`src/rtl/tomasulo_pkg.sv`:
```
// tomasulo_pkg: widths, the "value valid" tag marker and entry states shared by
// the current-instruction stage, register bank and reservation stations.
package tomasulo_pkg;
    localparam int OP_W  = 6;
    localparam int TAG_W = 5;
    localparam int VAL_W = 32;
    localparam int ICC_W = 4;
    localparam logic [TAG_W-1:0] INVALID_TAG = 5'b11111;
    typedef enum logic [1:0] {FREE, WAIT, READY, EXEC} rs_state_t;
endpackage

```
`src/rtl/rs_entry.sv`:
```
// rs_entry: one reservation-station slot; captures an issue, forwards/snoops CDB
// values into missing operands and walks FREE -> WAIT -> READY -> EXEC -> FREE.
module rs_entry import tomasulo_pkg::*; #(
    parameter logic [TAG_W-1:0] MY_TAG      = '0,
    parameter logic [TAG_W-1:0] INVALID_TAG = tomasulo_pkg::INVALID_TAG
) (
    input  logic             clk,
    input  logic             rst,
    input  logic             alloc,
    input  logic [OP_W-1:0]  op_in,
    input  logic [VAL_W-1:0] val_1_in,
    input  logic [VAL_W-1:0] val_2_in,
    input  logic [TAG_W-1:0] tag_1_in,
    input  logic [TAG_W-1:0] tag_2_in,
    input  logic [ICC_W-1:0] icc_in,
    input  logic             dispatch,
    input  logic             cdb_valid,
    input  logic [TAG_W-1:0] cdb_tag,
    input  logic [VAL_W-1:0] cdb_val,
    output logic             is_free,
    output logic             is_ready,
    output logic             free_next,
    output logic [OP_W-1:0]  op,
    output logic [VAL_W-1:0] val_1,
    output logic [VAL_W-1:0] val_2,
    output logic [ICC_W-1:0] icc
);
    rs_state_t state, state_nx;
    logic [TAG_W-1:0] tag_1, tag_2, t1_src, t2_src, t1_nx, t2_nx;
    logic [VAL_W-1:0] v1_nx, v2_nx;
    logic hit_1, hit_2, rdy, release_hit;

    // The same match logic serves issue-time forwarding and snooping of held tags.
    always_comb begin
        t1_src = alloc ? tag_1_in : tag_1;
        t2_src = alloc ? tag_2_in : tag_2;
        hit_1 = cdb_valid && t1_src != INVALID_TAG && t1_src == cdb_tag;
        hit_2 = cdb_valid && t2_src != INVALID_TAG && t2_src == cdb_tag;
        v1_nx = hit_1 ? cdb_val : (alloc ? val_1_in : val_1);
        v2_nx = hit_2 ? cdb_val : (alloc ? val_2_in : val_2);
        t1_nx = hit_1 ? INVALID_TAG : t1_src;
        t2_nx = hit_2 ? INVALID_TAG : t2_src;
        rdy = t1_nx == INVALID_TAG && t2_nx == INVALID_TAG;
        release_hit = state == EXEC && cdb_valid && cdb_tag == MY_TAG;
        state_nx = alloc ? (rdy ? READY : WAIT) :
                   (state == WAIT && rdy) ? READY :
                   dispatch ? EXEC :
                   release_hit ? FREE : state;
    end

    assign is_free   = state == FREE;
    assign is_ready  = state == READY;
    assign free_next = state_nx == FREE;

    always_ff @(posedge clk or posedge rst) begin
        if (rst) begin
            state <= FREE;
            tag_1 <= INVALID_TAG;
            tag_2 <= INVALID_TAG;
            val_1 <= '0;
            val_2 <= '0;
            op    <= '0;
            icc   <= '0;
        end else begin
            state <= state_nx;
            tag_1 <= t1_nx;
            tag_2 <= t2_nx;
            val_1 <= v1_nx;
            val_2 <= v2_nx;
            op    <= alloc ? op_in : op;
            icc   <= alloc ? icc_in : icc;
        end
    end
endmodule

```
`src/rtl/reservation_station.sv`:
```
// reservation_station: entry array with lowest-index allocate/dispatch priority
// encoders and registered issue-ack and functional-unit outputs.
module reservation_station import tomasulo_pkg::*; #(
    parameter int               ENTRIES     = 4,
    parameter logic [TAG_W-1:0] TAG_BASE    = 5'd0,
    parameter logic [TAG_W-1:0] INVALID_TAG = tomasulo_pkg::INVALID_TAG
) (
    input  logic             clk,
    input  logic             rst,
    input  logic             in_issue_enable,
    input  logic [OP_W-1:0]  in_operator_type,
    input  logic [VAL_W-1:0] in_val_1,
    input  logic [VAL_W-1:0] in_val_2,
    input  logic [TAG_W-1:0] in_tag_1,
    input  logic [TAG_W-1:0] in_tag_2,
    input  logic [ICC_W-1:0] in_ICC_flags,
    output logic             out_issue_ack,
    output logic [TAG_W-1:0] out_issue_tag,
    output logic             out_full,
    input  logic             in_CDB_broadcast,
    input  logic [TAG_W-1:0] in_CDB_tag,
    input  logic [VAL_W-1:0] in_CDB_val,
    input  logic             in_fu_ready,
    output logic             out_fu_enable,
    output logic [OP_W-1:0]  out_fu_operator_type,
    output logic [VAL_W-1:0] out_fu_val_1,
    output logic [VAL_W-1:0] out_fu_val_2,
    output logic [ICC_W-1:0] out_fu_ICC_flags,
    output logic [TAG_W-1:0] out_fu_tag
);
    logic [ENTRIES-1:0] is_free, is_ready, free_next, alloc, dispatch;
    logic [OP_W-1:0]  op    [ENTRIES];
    logic [VAL_W-1:0] val_1 [ENTRIES];
    logic [VAL_W-1:0] val_2 [ENTRIES];
    logic [ICC_W-1:0] icc   [ENTRIES];
    logic [TAG_W-1:0] alloc_tag, sel_tag;
    logic [OP_W-1:0]  sel_op;
    logic [VAL_W-1:0] sel_v1, sel_v2;
    logic [ICC_W-1:0] sel_icc;

    // x & -x isolates the lowest set bit; a request seen in its ack cycle is ignored.
    assign alloc    = is_free & -is_free & {ENTRIES{in_issue_enable && !out_issue_ack}};
    assign dispatch = is_ready & -is_ready & {ENTRIES{in_fu_ready}};

    for (genvar e = 0; e < ENTRIES; e++) begin : g_entry
        rs_entry #(.MY_TAG(TAG_BASE + TAG_W'(e)), .INVALID_TAG(INVALID_TAG)) u_entry (
            .clk(clk), .rst(rst), .alloc(alloc[e]),
            .op_in(in_operator_type), .val_1_in(in_val_1), .val_2_in(in_val_2),
            .tag_1_in(in_tag_1), .tag_2_in(in_tag_2), .icc_in(in_ICC_flags),
            .dispatch(dispatch[e]), .cdb_valid(in_CDB_broadcast),
            .cdb_tag(in_CDB_tag), .cdb_val(in_CDB_val),
            .is_free(is_free[e]), .is_ready(is_ready[e]), .free_next(free_next[e]),
            .op(op[e]), .val_1(val_1[e]), .val_2(val_2[e]), .icc(icc[e])
        );
    end

    always_comb begin
        alloc_tag = INVALID_TAG;
        sel_tag = INVALID_TAG;
        sel_op = '0;
        sel_v1 = '0;
        sel_v2 = '0;
        sel_icc = '0;
        for (int i = 0; i < ENTRIES; i++) begin
            alloc_tag = alloc[i] ? TAG_BASE + TAG_W'(i) : alloc_tag;
            if (dispatch[i]) begin
                sel_tag = TAG_BASE + TAG_W'(i);
                sel_op = op[i];
                sel_v1 = val_1[i];
                sel_v2 = val_2[i];
                sel_icc = icc[i];
            end
        end
    end

    always_ff @(posedge clk or posedge rst) begin
        if (rst) begin
            out_issue_ack        <= 1'b0;
            out_issue_tag        <= INVALID_TAG;
            out_full             <= 1'b0;
            out_fu_enable        <= 1'b0;
            out_fu_operator_type <= '0;
            out_fu_val_1         <= '0;
            out_fu_val_2         <= '0;
            out_fu_ICC_flags     <= '0;
            out_fu_tag           <= INVALID_TAG;
        end else begin
            out_issue_ack <= |alloc;
            out_issue_tag <= alloc_tag;
            out_full      <= ~|free_next;
            out_fu_enable <= |dispatch;
            if (|dispatch) begin
                out_fu_operator_type <= sel_op;
                out_fu_val_1         <= sel_v1;
                out_fu_val_2         <= sel_v2;
                out_fu_ICC_flags     <= sel_icc;
                out_fu_tag           <= sel_tag;
            end
        end
    end
endmodule
```
`config.mk`:
```
export PLATFORM = asap7
export DESIGN_NAME = reservation_station
export DESIGN_NICKNAME = d
export VERILOG_FILES = /design/src/rtl/tomasulo_pkg.sv /design/src/rtl/rs_entry.sv /design/src/rtl/reservation_station.sv
export SDC_FILE = /design/constraint.sdc
export NUM_CORES = 1
export LEC_CHECK = 0
export ABC_AREA = 1
export BUFFER_PORTS_ARGS = -buffer_cell BUFx3_ASAP7_75t_R
export CORE_MARGIN = 2
export CORE_UTILIZATION = 30
export CORNER = BC
export CTS_CLUSTER_SIZE = 8
export DETAILED_ROUTE_END_ITERATION = 10
export PLACE_DENSITY = 0.49
export SYNTH_ARGS = -nofsm -noshare
export SYNTH_HDL_FRONTEND = slang
export SYNTH_SLANG_ARGS = --single-unit
```
`constraint.sdc`:
```
# times in ps, capacitances in fF
create_clock -name clk -period 1568 [get_ports clk]
set_input_delay 313.6 -clock clk [delete_from_list [all_inputs] [get_ports clk]]
set_output_delay 313.6 -clock clk [all_outputs]
set_load 1 [all_outputs]
```
==> impl_metrics.yaml, run 1 <==
setup_path:
  reg2regPathDepth: 12
  critPathMaxFanout: 60
  r2r_end: "g_entry[0].u_entry.val_2[8]"
  worstPathRequired_ps: 1629
  startpoint_type: "primary input"
  critPathArrivalTime_ps: 891
  crit_type: "primary input to register"
  slowest_delay_ps: 110
  crit_slowest_cell: "INVx1"
  reg2reg_from: "g_entry[0].u_entry.state[0]"
  crit_chain: "BUFx3 -> NAND2x2 -> NOR2x2 -> BUFx3 -> NOR2x1 -> OAI21x1 -> NAND2x1 -> NAND3x1 -> NOR2x1 -> AND2x2 -> INVx1 -> AND3x1 -> AO221x1"
  end_kind: "register"
  r2r_setup_slack_ps: 908
global_routing:
  grt_pass1_vias: 24300
  grt_util_m2: 0.219
  m3_usage: 0.191
  grt_max_degree: 96
  grt_overflow_total: 0
  grt_util_m4: 0.0308
  grt_pass1_wl_um: 16500
  top_usage_layer: "M2"
  grtUsageTotal: 0.0948
clocking:
  cts_tree: "built"
  root_buffer: "BUFx8"
  clkSlewWorstSetupHoldPaths_ps: 9
  holdBufCountCts: 0
  postCtsSetupRepairBufs: 0
  ctsHtreeMaxLevel: 2
  clkLatencyLatePin_ps: 85
  clock_path_buffers: 3
  numCtsBuffers: 59
  clock-sinks: 427
  cts_resized: 0
final_layout:
  nets: 3093
  area_growth_pct: 15.4
  diodes: 0
  num-fill-cells: 5409
  layout-drive-gt1-share: 0.161
drt:
  vias: 27900
  routed_wirelength_um: 11800
  drt_pre_antenna_iters: 4
  drc_errors: 0
  avgRoutedWirePerCell_um: 3.59
  wl_m3_um: 5620
  drtIter0Drc: 772
  wl_m4_um: 1450
  antenna_left: 0
  m2Wirelength_um: 4320
  via_per_inst: 8.51
power:
  power-per-cell-area_nw_per_um2: 5580
  leakage_nw: 182
  max-vdd-ir-drop_mv: 1.63
yosys:
  ys_ff_latch: 427
  synth-seq-area-share: 0.467
  yosys.area.top_type_share: 0.467
  dominantRegCellSynth: "DFFASRHQNx1"
  ys_types: 31
  avgSynthCellArea_um2: 0.142
  synth.most_common_cell: "INVx1"
  yosys_warnings: 1
  async_reset_ff_frac: 1.00
  synth_area_um2: 346
  synthTopCellsByArea: "DFFASRHQNx1, AO221x1, AND3x1, AO21x1, INVx1"
  synth_area_leader_cell: "DFFASRHQNx1"
  netlist_top_cells_count: "INVx1, DFFASRHQNx1, AND3x1"
  postSynthCellCount: 2433
floorplan:
  design.core.area_um2: 1140
  dieArea_um2: 1440
  fp-row-count: 125
  start_util: 0.303
  die_y_um: 38.0
  die_x_um: 38.0
  pin_count: 213
sta:
  worstMarginPinSlew_ps: 285
  final_max_slew_viol_count: 0
  setup_tns_ps: 0
  rsz0062_at_grt: "no"
  fmax_mhz: 1200
  hold_viol_final: 0
  setup_viol_count_final: 0
  clock-skew-final_ps: 10.4
  min_period_over_period: 0.529
  period_minus_slack_ps: 830
  max-slew-margin-rel: 0.109
  fin_hold_ws_ps: 38.2
run:
  cap_viol_max_count: 0
run_status:
  outcome: "finished, final reports clean"
hold_path:
  min_from: "g_entry[1].u_entry.val_1[12]"
  min_path_cells: 1
  whs_endpoint: "g_entry[1].u_entry.val_1[12]"
  hp-class: "register to register"
placement:
  port_buffers: 212
  gp_congestion: 0.579
  dp_hpwl_um: 7090
-- sequential cells by signal, summed over array words and instances, names as in the netlist, 4 cells and up --
register,flops
g_entry.u_entry.icc,16
g_entry.u_entry.op,24
g_entry.u_entry.state,8
g_entry.u_entry.tag_1,20
g_entry.u_entry.tag_2,20
g_entry.u_entry.val_1,128
g_entry.u_entry.val_2,128
out_fu_ICC_flags,4
out_fu_operator_type,6
out_fu_val_1,32
out_fu_val_2,32
-- kinds of logic after synthesis --
group,Yosys count,synth area share
compound gates,798,0.277
buf+inv,646,0.101
simple gates,552,0.151
flops,427,0.467
xor+xnor,9,0.00421
other cells,1,0.000126
-- report_power, final --
part | internal [W] | switching [W] | total [W]
registers | 0.000693 | 0.0000779 | 0.000771
logic | 0.000421 | 0.000508 | 0.000929
clock network | 0.000338 | 0.000192 | 0.000530
-- metrics by stage --
step	instances	total power, W	setup WS (ps)	util	cell area (um^2)
2_1_floorplan	2859	0.00153	103	-	365
3_3_place_gp	3219	0.00169	697	0.332	380
3_5_place_dp	3219	0.00170	694	0.332	380
4_1_cts	3282	0.00223	778	0.349	399
5_1_grt	3282	0.00230	732	0.349	399
6_report	3282	0.00223	738	0.349	399
-- critical path, delay by kind of cell --
family | cells | cell delay [ps]
buffers and inverters | 3 | 194
AOI/OAI and AO/OA | 2 | 30
and+or+nand+nor | 8 | 264
-- area by class of cell --
| type | instances | area (um^2) | area share |
|---|---|---|---|
| clock buffer | 59 | 18.2 | 0.0456 |
| clock inverter | 4 | 1.28 | 0.00321 |
| inverter | 460 | 20.3 | 0.0507 |
| multi-input combinational | 1359 | 150 | 0.374 |
| sequential | 427 | 162 | 0.405 |
| tap | 313 | 9.13 | 0.0228 |
| tie | 427 | 18.7 | 0.0468 |
| timing repair buffer | 233 | 20.5 | 0.0513 |
-- worst max-delay path by stage --
stage,startpoint,to,cells past startpoint
2_1_floorplan,rst,g_entry[0].u_entry.tag_1[0],1
3_3_place_gp,in_issue_enable,g_entry[0].u_entry.val_2[11],13
3_5_place_dp,in_issue_enable,g_entry[0].u_entry.val_2[15],13
4_1_cts,in_issue_enable,g_entry[0].u_entry.val_2[13],13
5_1_grt,in_issue_enable,g_entry[0].u_entry.val_2[31],13
6_report,in_issue_enable,g_entry[0].u_entry.val_2[8],13
-- cell usage in the layout, fill, tap and decap left out --
cell type	netlist	layout
INVx1	453	451
DFFASRHQNx1	427	427
TIEHIx1	1	427
AND3x1	266	265
AO21x1	233	233
BUFx3	26	231
AO221x1	191	191
NOR2x1	108	106
OAI21x1	94	94
NAND2x1	91	91
AOI21x1	81	81
AO32x1	74	74
OA22x2	74	74
BUFx16f	0	54
AO221x2	33	33
AND2x2	26	26
NAND3x1	22	22
NOR3x1	12	12
AOI22x1	12	12
NAND2x2	11	11
NOR2x2	8	10
XOR2x2	8	8
INVx2	7	8
BUFx8	0	5
OA211x2	4	4
AND5x1	4	4
AND2x4	3	3
OA21x2	2	2
CKINVDCx12	0	2
BUFx6f	8	2
AND3x2	0	1
XOR2x1	1	1
OR2x2	1	1
INVx3	0	1
CKINVDCx16	0	1
INVx4	0	1
-- layer usage --
metal  share of wire  vias up
M1                 -     9087
M2              0.37    16200
M3              0.48     2343
M4              0.12      329
M5             0.033        2
M6                 0        0
M7                 0        -
Power figures use the tool's default switching activity.
==> run 2, diff against run 1 <==
--- a/config.mk
+++ b/config.mk
@@ -12,7 +12,7 @@
 export CORNER = BC
 export CTS_CLUSTER_SIZE = 8
 export DETAILED_ROUTE_END_ITERATION = 10
-export PLACE_DENSITY = 0.49
+export PLACE_DENSITY = 0.5
 export SYNTH_ARGS = -nofsm -noshare
 export SYNTH_HDL_FRONTEND = slang
 export SYNTH_SLANG_ARGS = --single-unit
==> constraint.sdc (replaced) <==
# times in ps, capacitances in fF
create_clock -name clk -period 750 [get_ports clk]
set_input_delay 150 -clock clk [delete_from_list [all_inputs] [get_ports clk]]
set_output_delay 150 -clock clk [all_outputs]
set_load 1 [all_outputs]
==> run 2 against run 1 <==
  * The flow now finishes with violations (slew limit)
  * Count of clock-buffer cells in the layout grew 1
  * Sequential power rose by 110%
  * Sequential share of layout area is 0.087 points lower
  * Non-clock buffer count increased by 10
  * Setup slack got worse by 600 ps
  * Cell count up 0.30%
  * Flip-flop and latch count stayed put
  * Core utilization grew 0.075 points
==> impl_metrics.yaml, run 2 (synthesis gave the netlist of run 1 again) <==
run:
  cap_viol_max_count: 0
final_layout:
  layout_common_cells: "INVx1, DFFASRHQNx1, TIEHIx1, AND3x1, BUFx3"
  layout-drive-gt1-share: 0.164
  layout_commonest_cell: "INVx1"
  area_growth_pct: 15.6
  largest_registers: "g_entry.u_entry.val_1 x128, g_entry.u_entry.val_2 x128"
  nets: 3103
  diodes: 0
power:
  finalPower_w: 0.00466
  leakage_nw: 184
  max-vdd-ir-drop_mv: 3.65
  switchingPower_w: 0.00162
  clockPowerShare: 0.237
  internal_power_w: 0.00304
  p_comb_frac: 0.417
  swShare: 0.348
  power-per-cell-area_nw_per_um2: 11600
  seqPwrFrac: 0.346
sta:
  max-slew-margin-rel: -0.00807
  period_minus_slack_ps: 607
  worstMarginPinSlew_ps: 323
  hold_viol_final: 0
  rsz0062_at_grt: "no"
  setup_tns_ps: 0
  clock-skew-final_ps: 12.1
  min_period_over_period: 0.810
  final_max_slew_viol_count: 9
  worst_slack_ps: 143
  setup_viol_count_final: 0
  fmax_mhz: 1650
drt:
  drc_errors: 0
  avgRoutedWirePerCell_um: 3.61
  antenna_left: 0
  wl_m4_um: 1490
  routed_wirelength_um: 11900
  drt_pre_antenna_iters: 7
  via_per_inst: 8.48
  drtIter0Drc: 830
  highest_layer: "M5"
  wl_m3_um: 5610
  vias: 27900
  m2Wirelength_um: 4390
clocking:
  clkLatencyLatePin_ps: 83
  ctsHtreeMaxLevel: 2
  numCtsBuffers: 59
  clkSlewWorstSetupHoldPaths_ps: 9
  postCtsSetupRepairBufs: 0
  clock_path_buffers: 3
  holdBufCountCts: 0
  cts_tree: "built"
  cts_resized: 0
  clock-sinks: 427
  root_buffer: "BUFx8"
hold_path:
  hp-class: "register to register"
global_routing:
  grt_overflow_total: 0
  grt_max_degree: 96
  grt_pass1_wl_um: 16600
  grtUsageTotal: 0.0956
  grt_pass1_vias: 24500
placement:
  gp_congestion: 0.578
  place_ws_ps: 123
  port_buffers: 212
  dp_hpwl_um: 7380
setup_path:
  slowest_delay_ps: 90
  critPathArrivalTime_ps: 666
  crit_chain: "NAND2x2 -> NAND2x2 -> NOR2x2 -> NAND2x2 -> NOR2x1 -> OAI21x1 -> NAND2x1 -> NAND3x1 -> NOR2x2 -> AND2x4 -> NOR2x1 -> AO221x2"
  r2r_setup_slack_ps: 143
  crit_family: "simple AND/OR/NAND/NOR gates"
  critPathMaxFanout: 34
  crit_slowest_cell: "NOR2x1"
  crit_path_frequent_cell: "NAND2x2"
  startpoint_type: "register"
  worstPathRequired_ps: 808
  end_kind: "register"
  crit_type: "register to register"
  path_buf_inv: 0
floorplan:
  design.core.area_um2: 1140
  die_x_um: 38.0
  dieArea_um2: 1440
  start_util: 0.303
  pin_count: 213
  die_y_um: 38.0
  fp-row-count: 125
run_status:
  outcome: "complete, but fails checks"
  violations: "slew limit"
run 2: cell types whose count changed in the layout (fill, tap and decap cells not counted), sizes merged:
cell | before | now
BUF | 292 | 303
CKINVDC | 3 | 1
INV | 461 | 462
run 2: cell type report:
type                       instances  area, um^2
fill                            5458         744
sequential                       427         162
multi-input combinational       1359         150
timing repair buffer             243        21.7
inverter                         460        20.3
tie                              427        18.7
clock buffer                      60        18.5
tap                              313        9.13
clock inverter                     3       0.612
run 2: worst paths after layout:
kind,cells after the start,startpoint,endpoint
max,12,g_entry[0].u_entry.state[0],g_entry[2].u_entry.val_2[7]
min,1,g_entry[1].u_entry.val_1[16],g_entry[1].u_entry.val_1[16]
max reg2reg,12,g_entry[0].u_entry.state[0],g_entry[2].u_entry.val_2[7]
min reg2reg,1,g_entry[1].u_entry.val_1[16],g_entry[1].u_entry.val_1[16]
max in group asynchronous,3,rst,g_entry[2].u_entry.val_1[25]
min in group asynchronous,2,rst,out_fu_val_2[3]
run 2: layer usage:
| metal | up-vias | global-route usage |
|---|---|---|
| M1 | 9108 | - |
| M2 | 16100 | 0.223 |
| M3 | 2439 | 0.190 |
| M4 | 302 | 0.0324 |
| M5 | 0 | 0.0205 |
| M6 | 0 | 0 |
| M7 | - | 0 |
run 2: stage by stage:
stage / area [um^2] / hold slack [ps] / cells / utilization
after global placement: 381 / 37.7 / 3229 / 0.333
after detailed placement: 381 / 38.1 / 3229 / 0.333
after floorplan: 365 / 36.9 / 2859 / -
final: 400 / 38.3 / 3292 / 0.350
after CTS: 400 / 38.3 / 3292 / 0.350
after global routing: 400 / 39.2 / 3292 / 0.350
run 2: power groups by stage:
| stage | logic (W) | registers (W) | clock network [W] |
|---|---|---|---|
| 6_report | 0.00194 | 0.00161 | 0.00110 |
| 5_1_grt | 0.00203 | 0.00163 | 0.00115 |
| 4_1_cts | 0.00194 | 0.00161 | 0.00111 |
| 3_5_place_dp | 0.00193 | 0.00163 | 0 |
| 3_3_place_gp | 0.00191 | 0.00162 | 0 |
| 2_1_floorplan | 0.00155 | 0.00162 | 0 |
==> run 3, diff against run 2 <==
--- a/config.mk
+++ b/config.mk
@@ -12,7 +12,7 @@
 export CORNER = BC
 export CTS_CLUSTER_SIZE = 8
 export DETAILED_ROUTE_END_ITERATION = 10
-export PLACE_DENSITY = 0.5
+export PLACE_DENSITY = 0.49
 export SYNTH_ARGS = -nofsm -noshare
 export SYNTH_HDL_FRONTEND = slang
 export SYNTH_SLANG_ARGS = --single-unit
==> constraint.sdc (replaced) <==
# times in ps, capacitances in fF
create_clock -name clk -period 640 [get_ports clk]
set_input_delay 128 -clock clk [delete_from_list [all_inputs] [get_ports clk]]
set_output_delay 128 -clock clk [all_outputs]
set_load 1 [all_outputs]
==> run 3 against run 2 <==
  * The run now ends clean
  * Combinational power is 18% higher
  * Die area is the same
  * Critical path depth is 1 higher
  * Fmax up 11%
  * Sequential share of layout area fell by 0.066 points
  * Non-clock buffer count grew 8
  * Wire length up 1.2%
  * Worst hold slack got worse by 0.16 ps
  * Global-route usage increased by 0.074 points
  * Clock power up 18%
  * Core utilization grew 0.057 points
  * Highest routed layer unchanged
==> impl_metrics.yaml, run 3 (synthesis gave the netlist of run 1 again) <==
sta:
  final_max_slew_viol_count: 0
  worstMarginPinSlew_ps: 312
  rsz0062_at_grt: "no"
  period_minus_slack_ps: 546
  fmax_mhz: 1830
  min_period_over_period: 0.853
  hold_viol_final: 0
  setup_tns_ps: 0
  max-slew-margin-rel: 0.0265
  setup_viol_count_final: 0
  clock-skew-final_ps: 9.30
placement:
  port_buffers: 212
  gp_congestion: 0.574
  dp_hpwl_um: 7390
  dp.cells: 3237
run:
  cap_viol_max_count: 0
drt:
  drt_pre_antenna_iters: 5
  via_per_inst: 8.57
  wl_m3_um: 5620
  drtIter0Drc: 984
  antenna_left: 0
  routed_wirelength_um: 12000
  m2Wirelength_um: 4460
  vias: 28300
  avgRoutedWirePerCell_um: 3.64
  wl_m4_um: 1550
  drc_errors: 0
global_routing:
  grt_pass1_vias: 24200
  grt_overflow_total: 0
  grtUsageTotal: 0.0963
  grt_pass1_wl_um: 16700
  grt_max_degree: 111
final_layout:
  num-fill-cells: 5412
  instances_no_fill: 3300
  multi_input_area_um2: 150
  seqCellArea_um2: 162
  largest_registers: "g_entry.u_entry.val_1 x128, g_entry.u_entry.val_2 x128"
  area_growth_pct: 15.8
  layout_common_cells: "INVx1, DFFASRHQNx1, TIEHIx1, AND3x1, BUFx3"
  diodes: 0
  nets: 3111
  layout_commonest_cell: "INVx1"
  layout-drive-gt1-share: 0.166
setup_path:
  crit_slowest_cell: "NAND2x2"
  crit_path_frequent_cell: "NAND2x2"
  end_kind: "register"
  critPathArrivalTime_ps: 608
  slowest_delay_ps: 61
  r2r_setup_slack_ps: 94
  startpoint_type: "register"
  critPathMaxFanout: 32
  worstPathRequired_ps: 702
  crit_type: "register to register"
  crit_chain: "NAND2x2 -> NAND2x2 -> NOR2x2 -> NAND2x2 -> BUFx3 -> OAI21x1 -> AOI21x1 -> NAND3x1 -> NOR2x2 -> NAND2x2 -> BUFx3 -> AND2x4 -> AO221x1"
clocking:
  cts_tree: "built"
  holdBufCountCts: 0
  clock_path_buffers: 3
  numCtsBuffers: 59
  clock-sinks: 427
  cts_resized: 0
  postCtsSetupRepairBufs: 0
  ctsHtreeMaxLevel: 2
  root_buffer: "BUFx8"
  clkSlewWorstSetupHoldPaths_ps: 9
  clkLatencyLatePin_ps: 83
power:
  max-vdd-ir-drop_mv: 3.51
  power-per-cell-area_nw_per_um2: 13600
  leakage_nw: 185
run_status:
  outcome: "finished, final reports clean"
floorplan:
  die_y_um: 38.0
  pin_count: 213
  dieArea_um2: 1440
  fp-row-count: 125
  start_util: 0.303
  die_x_um: 38.0
  design.core.area_um2: 1140
hold_path:
  hp-class: "register to register"
-- run 3: cell types whose count changed in the layout (fill, tap and decap cells not counted), sizes merged --
cell and delta:
BUF +8
-- run 3: critical path, delay by kind of cell, from the launching register on --
kind,cells,cell delay (ps)
AOI/OAI and AO/OA,3,73
buffers and inverters,2,74
DFF,1,58
and+or+nand+nor,8,263
-- run 3: area by class of cell --
cell class / instances / area share
flip-flops and latches: 427 / 0.404
multi-input cells: 1359 / 0.373
repair buffers: 251 / 0.0555
inverters: 460 / 0.0508
tie cells: 427 / 0.0466
clock buffers: 60 / 0.0462
well taps: 313 / 0.0228
clock inverters: 3 / 0.00153
-- run 3: through the flow --
stage / worst slack, ps / hold WS, ps / utilization / instance area [um^2] / power, W
finish: 94.1 / 38.1 / 0.350 / 401 / 0.00547
global route: 76.9 / 38.7 / 0.350 / 401 / 0.00564
CTS: 98.1 / 38.2 / 0.350 / 401 / 0.00547
detailed placement: 81.2 / 38.0 / 0.334 / 382 / 0.00417
global placement: 91.6 / 37.7 / 0.334 / 382 / 0.00415
floorplan: 122 / 36.9 / - / 365 / 0.00372
-- run 3: final timing paths --
kind	from	end	cells past startpoint
worst max-delay path	g_entry[0].u_entry.state[1]	g_entry[3].u_entry.val_1[12]	13
worst min-delay path	g_entry[1].u_entry.val_1[4]	g_entry[1].u_entry.val_1[4]	1
worst max register to register	g_entry[0].u_entry.state[1]	g_entry[3].u_entry.val_1[12]	13
worst min register to register	g_entry[1].u_entry.val_1[4]	g_entry[1].u_entry.val_1[4]	1
max in group asynchronous	rst	g_entry[0].u_entry.tag_1[1]	3
min in group asynchronous	rst	out_fu_val_2[6]	2
-- run 3: per-layer routing --
metal  global-route usage  vias up  part of all wire
M3                  0.190     2556              0.47
M1                      -     9123                 -
M6                      0        0                 0
M7                      0        -                 0
M4                 0.0321      308              0.13
M5                 0.0203        0             0.033
M2                  0.228    16300              0.37
-- run 3: power breakdown --
group,internal [W],switching (W),leakage (nW)
Combinational,0.00103,0.00126,116
Sequential,0.00170,0.000190,49.1
Clock,0.000835,0.000463,19.1
Total,0.00356,0.00191,185
